===== src/rtl/regfile_wb_pkg.sv =====
// Shared constants for the ID/WB register-file slice: widths, the zero
// register index, the default pending-writer counter width and the ID
// forward-select encodings.
package regfile_wb_pkg;

    localparam int DEF_DATA_W = 32;
    localparam int DEF_NREG   = 32;
    localparam int DEF_PEND_W = 2;
    localparam int REG_ADDR_W = 5;

    localparam logic [REG_ADDR_W-1:0] REG_ZERO = 5'd0;

    // ID-stage operand source select
    typedef enum logic [1:0] {
        FA_ID_FILE   = 2'b00,
        FA_ID_EX_MEM = 2'b01,
        FA_ID_MEM_WB = 2'b10
    } fa_id_e;

    // A write-back or issue only counts when it targets a real register
    function automatic logic live_write(input logic en, input logic [REG_ADDR_W-1:0] addr);
        return en && (addr != REG_ZERO);
    endfunction

endpackage


===== src/rtl/regfile_wb_sb_counter.sv =====
// One pending-writer counter: saturating up/down, PEND_W bits wide.
// inc and dec together cancel. inc at full scale holds the count and
// pulses ovf for that cycle; dec at zero holds at zero silently.
module regfile_wb_sb_counter #(
    parameter int PEND_W = 2
) (
    input  logic              clk,
    input  logic              reset,
    input  logic              inc,
    input  logic              dec,
    output logic [PEND_W-1:0] cnt,
    output logic              ovf
);

    localparam logic [PEND_W-1:0] CNT_MAX = {PEND_W{1'b1}};

    logic [PEND_W-1:0] cnt_r;
    logic [PEND_W-1:0] cnt_next_s;

    // Next-count and overflow pulse from the inc/dec request pair
    always_comb begin
        cnt_next_s = cnt_r;
        ovf        = 1'b0;
        if (inc && !dec) begin
            if (cnt_r == CNT_MAX) begin
                ovf = 1'b1;
            end else begin
                cnt_next_s = cnt_r + PEND_W'(1);
            end
        end else if (dec && !inc) begin
            if (cnt_r != '0) begin
                cnt_next_s = cnt_r - PEND_W'(1);
            end else begin
                cnt_next_s = cnt_r;
            end
        end else begin
            cnt_next_s = cnt_r;
        end
    end

    // Count register, cleared by the asynchronous reset
    always_ff @(posedge clk or negedge reset) begin
        if (!reset) begin
            cnt_r <= '0;
        end else begin
            cnt_r <= cnt_next_s;
        end
    end

    assign cnt = cnt_r;

endmodule


===== src/rtl/regfile_wb.sv =====
// Architectural register file with pending-write scoreboard.
// MEM_WB writes the file and retires a pending writer; ID issue adds one.
// Optional build macro REGFILE_BYPASS_EN: a same-cycle retire is visible on
// the read ports (data and busy) instead of only through MEM_WB forwarding.
module regfile_wb
    import regfile_wb_pkg::*;
#(
    parameter int DATA_W = DEF_DATA_W,
    parameter int NREG   = DEF_NREG,
    parameter int PEND_W = DEF_PEND_W
) (
    input  logic                  clk,
    input  logic                  reset,
    input  logic                  MEM_WB_RegWrite,
    input  logic [REG_ADDR_W-1:0] MEM_WB_Write_register,
    input  logic [DATA_W-1:0]     MEM_WB_Write_data,
    input  logic [REG_ADDR_W-1:0] IF_ID_rs,
    input  logic [REG_ADDR_W-1:0] IF_ID_rt,
    output logic [DATA_W-1:0]     Read_data1,
    output logic [DATA_W-1:0]     Read_data2,
    input  logic                  issue_valid,
    input  logic [REG_ADDR_W-1:0] issue_rd,
    input  logic                  issue_cancel,
    output logic                  rs_busy,
    output logic                  rt_busy,
    output logic                  sb_overflow
);

    logic [DATA_W-1:0]            regs_r [NREG];
    logic [NREG-1:0][PEND_W-1:0]  cnt_s;
    logic [NREG-1:0]              ovf_s;
    logic                         sb_overflow_r;
    logic                         issue_ev_s;
    logic                         retire_ev_s;

    assign issue_ev_s  = live_write(issue_valid && !issue_cancel, issue_rd);
    assign retire_ev_s = live_write(MEM_WB_RegWrite, MEM_WB_Write_register);

    // Register 0 is hardwired zero and has no scoreboard entry
    assign cnt_s[0] = '0;
    assign ovf_s[0] = 1'b0;

    generate
        for (genvar g = 1; g < NREG; g++) begin : g_cnt
            logic inc_s;
            logic dec_s;
            assign inc_s = issue_ev_s  && (issue_rd == REG_ADDR_W'(g));
            assign dec_s = retire_ev_s && (MEM_WB_Write_register == REG_ADDR_W'(g));
            regfile_wb_sb_counter #(
                .PEND_W (PEND_W)
            ) u_cnt (
                .clk   (clk),
                .reset (reset),
                .inc   (inc_s),
                .dec   (dec_s),
                .cnt   (cnt_s[g]),
                .ovf   (ovf_s[g])
            );
        end
    endgenerate

    // Write-back into the file; $0 writes never land
    always_ff @(posedge clk or negedge reset) begin
        if (!reset) begin
            for (int i = 0; i < NREG; i++) begin
                regs_r[i] <= '0;
            end
        end else if (retire_ev_s) begin
            regs_r[MEM_WB_Write_register] <= MEM_WB_Write_data;
        end else begin
            regs_r[MEM_WB_Write_register] <= regs_r[MEM_WB_Write_register];
        end
    end

    // Sticky record that some issue found its counter already full
    always_ff @(posedge clk or negedge reset) begin
        if (!reset) begin
            sb_overflow_r <= 1'b0;
        end else begin
            sb_overflow_r <= sb_overflow_r | (|ovf_s);
        end
    end

    assign sb_overflow = sb_overflow_r;

    // Port 1 read data and busy, zero register first
    always_comb begin
        Read_data1 = '0;
        rs_busy    = 1'b0;
        if (IF_ID_rs == REG_ZERO) begin
            Read_data1 = '0;
            rs_busy    = 1'b0;
`ifdef REGFILE_BYPASS_EN
        end else if (retire_ev_s && (MEM_WB_Write_register == IF_ID_rs)) begin
            Read_data1 = MEM_WB_Write_data;
            rs_busy    = (cnt_s[IF_ID_rs] > PEND_W'(1));
`endif
        end else begin
            Read_data1 = regs_r[IF_ID_rs];
            rs_busy    = (cnt_s[IF_ID_rs] != '0);
        end
    end

    // Port 2 read data and busy, zero register first
    always_comb begin
        Read_data2 = '0;
        rt_busy    = 1'b0;
        if (IF_ID_rt == REG_ZERO) begin
            Read_data2 = '0;
            rt_busy    = 1'b0;
`ifdef REGFILE_BYPASS_EN
        end else if (retire_ev_s && (MEM_WB_Write_register == IF_ID_rt)) begin
            Read_data2 = MEM_WB_Write_data;
            rt_busy    = (cnt_s[IF_ID_rt] > PEND_W'(1));
`endif
        end else begin
            Read_data2 = regs_r[IF_ID_rt];
            rt_busy    = (cnt_s[IF_ID_rt] != '0);
        end
    end

endmodule


===== config.mk =====
export PLATFORM = asap7
export DESIGN_NAME = regfile_wb
export DESIGN_NICKNAME = d
export VERILOG_FILES = /design/src/rtl/regfile_wb_pkg.sv /design/src/rtl/regfile_wb_sb_counter.sv /design/src/rtl/regfile_wb.sv
export SDC_FILE = /design/constraint.sdc
export NUM_CORES = 2
export LEC_CHECK = 0
export BUFFER_PORTS_ARGS = -buffer_cell BUFx4_ASAP7_75t_R
export CAP_MARGIN = 20
export CELL_PAD_IN_SITES_DETAIL_PLACEMENT = 1
export CELL_PAD_IN_SITES_GLOBAL_PLACEMENT = 2
export CORE_ASPECT_RATIO = 1.1
export CORE_UTILIZATION = 39
export CORNER = BC
export CTS_BUF_LIST = BUFx2_ASAP7_75t_R
export DETAILED_ROUTE_END_ITERATION = 10
export PLACE_DENSITY = 0.75
export RECOVER_POWER = 100
export SLEW_MARGIN = 20
export SYNTH_ARGS = -nofsm -noshare
export SYNTH_HDL_FRONTEND = slang
export SYNTH_SLANG_ARGS = --single-unit

===== constraint.sdc =====
# times in ps, capacitances in fF
create_clock -name clk -period 570 [get_ports clk]
set_clock_uncertainty 5 [all_clocks]
set_input_delay 28.5 -clock clk [delete_from_list [all_inputs] [get_ports clk]]
set_output_delay 28.5 -clock clk [all_outputs]
set_load 1 [all_outputs]

======== Yosys cells after proc, flatten, opt, wreduce, memory -nomap -nowiden ========
Index checks and enable logic that the tools add are counted.
Widths: inputs -> output; s select.
word-level totals
  register bits ........................... 1087
cells by class
  order comparisons ....................... 6
  muxes and demuxes ....................... 208
  add/sub/neg operators ................... 62
  equal/unequal tests ..................... 124
  bitwise operators ....................... 4
  reduce and logical (&&, ||, !) cells .... 322
operators with widths
  cell                 number
  $bwmux 1024          2
  $mux 1024            1
  $bmux 32 s5          3
  $mux 32              9
  $mux 2               126
  $reduce_bool 2->1    95
  $demux 32 s5         1
  $eq 5x5->1 const B   32
  $logic_and 1x1->1    128
  $reduce_and 3->1     31
  $eq 5x4->1 const B   16
  $mux 1               64
  $logic_not 1->1      63
  $add 2x1->2 const B  31
  $eq 2x2->1 const B   31
  $ne 2x2->1 const B   31
  $sub 2x1->2 const B  31
  $eq 5x3->1 const B   8
  $reduce_or 31->1     1
  $bmux 2 s5           2
  $eq 5x2->1 const B   4
  $ge 6x6->1 const B   3
  $not 5->6            3
  $lt 5x6->1 const B   2
  other kinds (5)      8

======== Logic depth before layout (Yosys ltp) ========
  depth in word-level cells ............... 8
  gate-level depth with buffers ........... 13
  gate-level depth less buffers ........... 7

======== Cells and area by module ========
A second synthesis with hierarchy kept.
unflattened totals
  cells, all modules ...................... 9240
  area total of the unflattened synthesis .. 1188.809 um2
modules (own cells, without submodules)
  module                 times used  cells each  area each (um2)  seq. area each (um2)
  regfile_wb             1           8713        1125.080         388.557
  regfile_wb_sb_counter  31          17          2.056            0.758

======== Worst setup path before layout ========
OpenSTA, ideal clock, no wires.
  path type ............................... input to register
  start point ............................. input MEM_WB_Write_register[1]
  end point ............................... register regs_r[781] in the netlist's numbering
  data arrival time ....................... 254.0 ps
  setup time .............................. 14.7 ps
  buffers on the path ..................... 6
  path slack .............................. 296.3 ps
  data required time ...................... 550.3 ps
  stages .................................. 12
  cells stage by stage .................... BUFx6f -> BUFx12f -> BUFx3 -> BUFx3 -> BUFx3 -> NAND2x1 -> AO33x2 -> OAI21x1 -> AO32x1 -> OAI21x1 -> BUFx3 -> OA21x2
between the ends
  longest elaborated chain between the ends .. 7
  elaborated cells between the ends (all ways) .. 14
  those cells by class .................... order compare (2); mux (8); bitwise (1); reduce/logical (3)
RTL lines
  item                                                                   RTL line                            text
  start, declared                                                        regfile_wb.sv:15                    input logic [REG_ADDR_W-1:0] MEM_WB_Write_register,
  $not 5->6 (implied by the code)                                        regfile_wb.sv:69, regfile_wb.sv:71
  $ge 6x6->1 (implied by the code) / $lt 6x1->1 (equally long branches)  regfile_wb.sv:69, regfile_wb.sv:71
  $logic_and 1x1->1 (implied by the code)                                regfile_wb.sv:69, regfile_wb.sv:71
  $mux 32 (implied by the code)                                          regfile_wb.sv:69, regfile_wb.sv:71
  $demux 32 s5                                                           regfile_wb.sv:69, regfile_wb.sv:71
  $bwmux 1024, on equally long branches                                  regfile_wb.sv:71, regfile_wb.sv:69
  $mux 1024 *                                                            regfile_wb.sv:68                    end else if (retire_ev_s) begin
  end signal, assigned by index                                          regfile_wb.sv:69                    regs_r[MEM_WB_Write_register] <= MEM_WB_Write_data;
  end signal, assigned by index                                          regfile_wb.sv:71                    regs_r[MEM_WB_Write_register] <= regs_r[MEM_WB_Write_register];
  end, declared                                                          regfile_wb.sv:29                    logic [DATA_W-1:0] regs_r [NREG];
Mark *: on every way between the ends. The rest lies on a longest branch, timed or not. The select of a mux whose other input is x is not followed.
A chain may end at the register's enable or synchronous reset.

======== Worst setup path after layout ========
  start point ............................. input IF_ID_rt[0]
  end point ............................... output Read_data2[28]
between the ends
  longest elaborated chain between the ends .. 5
  elaborated cells between the ends (all ways) .. 6
  those cells by class .................... mux (4); bitwise (1); reduce/logical (1)
RTL lines
  item                                        RTL line           text
  start, declared                             regfile_wb.sv:18   input logic [REG_ADDR_W-1:0] IF_ID_rt,
  $not 5->6 (implied by the code)             regfile_wb.sv:117  Read_data2 = regs_r[IF_ID_rt];
  $bmux 32 s5                                 regfile_wb.sv:117
  $mux 32 (implied by the code) (2 in a row)  regfile_wb.sv:117
  $mux 32 *                                   regfile_wb.sv:108  if (IF_ID_rt == REG_ZERO) begin
  end, declared                               regfile_wb.sv:20   output logic [DATA_W-1:0] Read_data2,
Marks and branches as above.

==> metrics.csv <==
stage,metric,value,unit
clock_network,cts_buffer_depth,4,
placement,gp_congestion,0.606,
yosys,synth.avg_cell_area,0.130,sq um
power_and_ir_drop,power_leakage,0.660,uW
run_status,status,"finished, violations left",
worst_setup_path,arrival,525,ps
sta,hold_violations,0,
worst_setup_path,cp_max_fo,98,
finish,drive_gt1_share,38.4,%
clock_network,htreeDepth,4,
drt,antenna_left,0,
sta,finalCriticalPeriod,558,ps
sta,finalHoldWorstSlack,9.99,ps
yosys,synthesis.area,1170,sq um
floorplanning,die_h,59.3,microns
drt,drcViolationCount,0,
yosys,ys_seq_elements,1087,
drt,viasPerCell,10.1,
worst_setup_path,start_kind,primary input,
yosys,synth_area_leaders,"DFFASRHQNx1 (35%), NAND2x1 (10%), OA21x2 (9.4%)",
sta,drv_slew,235,
sta,fmax,1.79,GHz
power_and_ir_drop,p_int,6580,uW
floorplanning,dieArea,3210,sq um
clock_network,cts_buffers,209,
power_and_ir_drop,swShare,37.7,%
worst_setup_path,cp_top_family,buffers and inverters,
worst_setup_path,crit_type,in2out,
clock_network,cts-root-buf,BUFx2,
power_and_ir_drop,fin_total_pwr,10600,uW
yosys,synthArstFlopShare,100,%
clock_network,cts_setup_buffers,0,
worst_setup_path,crit_path_max_incr_delay,83,ps
power_and_ir_drop,pwr_density_cell,8450,nW/um^2
placement,dpl.hpwl,30800,microns
yosys,synthDistinctLibCells,46,
power_and_ir_drop,power_frac_comb,39.3,%
worst_setup_path,r2r-start,regs_r[138],
sta,setup_violations,0,
finish,nets,10097,
yosys,synth_cells,8967,
drt,wirelength,52400,microns
finish,n_antenna_cell,0,
placement,io_buffers,123,
drt,drt_iter0_drc,3332,
min_path,hp-class,in2reg,
sta,tns,0,ps
global_routing,overflow,0,
worst_setup_path,crit_path_cell_trace,BUFx12 > AND2x2 > BUFx2 > BUFx2 > AO221x1 > AO21x1 > OA211x2 > OAI21x1 > OA211x2 > BUFx4,
yosys,synth_common_cells,"NAND2x1 (1372), DFFASRHQNx1 (1087), OA21x2 (1076), AO21x1 (993), BUFx2 (810)",
finish,area_growth,7.30,%
floorplanning,die_w,54.1,microns
sta,slew-limit-headroom,-30.7,%
yosys,yosysMostFrequentCell,NAND2x1,
placement,placed_cell_area,1200,sq um
power_and_ir_drop,switchingPower,3980,uW
yosys,synth_area_leader_cell,DFFASRHQNx1,
floorplanning,rows,212,
global_routing,grt_max_degree,107,
floorplanning,core-area,2980,sq um
sta,grt_setup_unrepaired,no,
sta,fin_crit_sh,97.9,%
global_routing,grt_pass1_vias,90551,
clock_network,insertion_delay,128,ps
clock_network,cts_sinks,1087,
worst_setup_path,setup.worst_path.start,IF_ID_rt[0],
yosys,synth_seq_area_share,35.4,%
worst_setup_path,cp.buffers_inverters,4,
power_and_ir_drop,peakVddDrop,2.10,mV
floorplanning,initial_core_util,39.1,%
drt,m2Wirelength,16600,microns
drt,wl_m3,25200,microns
drt,wl_m4,8460,microns
worst_setup_path,end_kind,output port,
yosys,synth_top_cell_area_share,35.4,%
yosys,yosysWarnings,1,
clock_network,path_clk_slew,23,ps
clock_network,cts_tree,built,
power_and_ir_drop,clkPwrFrac,18.5,%
power_and_ir_drop,p_seq_share,42.1,%
run_status,violations,max-slew violations,
global_routing,grt_pass1_wl,69300,microns
yosys,synthFlopType,DFFASRHQNx1,
finish,design_area,1250,sq um
drt,via_count,109317,
worst_setup_path,crit_slowest_cell,AND2x2,
floorplanning,io-pin-count,124,
job,drv_cap,0,
min_path,min-delay-start,MEM_WB_Write_data[2],
drt,wire_per_inst,4.84,microns
worst_setup_path,required,537,ps
global_routing,grt_usage,18.7,%
drt,drt-pass1-iter-count,6,
sta,worst_pin_slew,418,ps
==> metrics by stage <==
step | cells | utilization [%] | setup WS [ps]
2_1_floorplan | 10053 | - | 296
3_3_place_gp | 10145 | 40.4 | 79.4
3_5_place_dp | 10146 | 40.4 | 79.9
4_1_cts | 10828 | 42.0 | 156
5_1_grt | 10832 | 42.0 | 39.9
6_report | 10832 | 42.0 | 12.0
==> layout by cell type (no fill, tap or decap), types with 70 or more instances in the layout <==
cell type	netlist	routed
BUFx6f	6	70
OAI21x1	142	142
AO21x1	993	994
OA211x2	681	681
AO221x1	318	318
NOR2x1	141	138
OA21x2	1076	1076
AND3x1	93	94
OR3x1	167	163
BUFx3	114	150
AO222x2	86	86
NAND2x1	1372	1366
AO32x1	93	93
AND2x2	607	604
BUFx2	810	681
INVx1	499	489
DFFASRHQNx1	1087	1087
BUFx4	2	119
OR2x2	211	211
TIEHIx1	1	1087
==> worst paths after layout <==
path	to	slack (ps)	cells after the start
max	Read_data2[28]	12	10
min	regs_r[66]	10	7
max reg2reg	regs_r[586]	259	7
min reg2reg	regs_r[1002]	36	1
max in group asynchronous	regs_r[141]	256	9
min in group asynchronous	regs_r[258]	26	8
==> cell type report <==
class                   instances  area (sq um)
fillers                     18864          1730
multi-input cells            6434           660
flip-flops and latches       1087           412
repair buffers                720          63.9
tie cells                    1087          47.5
inverters                     501          22.2
clock buffers                 304          22.2
well taps                     638          18.6
clock inverters                61          3.62
==> worst min-delay path, stage by stage <==
cell	delay, ps
BUFx2	11
BUFx2	14
BUFx4	18
BUFx2	16
NAND2x1	10
OAI21x1	29
OA21x2	28
==> metal layers <==
metal | GRT usage [%] | vias up | share of wire (%)
M4 | 7.17 | 1294 | 16
M6 | 0 | 10 | 0.032
M7 | 0.0221 | - | 0.042
M1 | - | 33147 | -
M5 | 4.92 | 22 | 4.0
M2 | 41.5 | 63587 | 32
M3 | 38.1 | 11257 | 48
==> registers in the layout, indices dropped and copies added (netlist names) <==
register and flops:
sb_overflow 1, g_cnt.u_cnt.cnt 62, regs_r 1024
==> cell families (layout without fill, tap and decap cells) <==
kind of cell	after synthesis	after routing	synth area share, %
AO/OA/AOI/OAI	3738	3738	36.1
AND/OR/NAND/NOR	2696	2696	20.5
buffers and inverters	1445	1586	8.03
flip-flops	1087	1087	35.4
other	1	1087	0.00375
==> power groups by stage <==
stage | Combinational [uW] | Clock, uW | Sequential, uW
after global routing | 4270 | 2060 | 4490
final | 4160 | 1960 | 4450
after global placement | 3960 | 0 | 4480
after detailed placement | 4000 | 0 | 4490
after CTS | 4090 | 1930 | 4420
after floorplan | 3490 | 0 | 4310
==> timing repair <==
action,CTS,global route
resized for setup,0,0
hold endpoints to repair,1756,4
hold buffers,317,1
No activity file was read; power rests on OpenSTA's default activity.
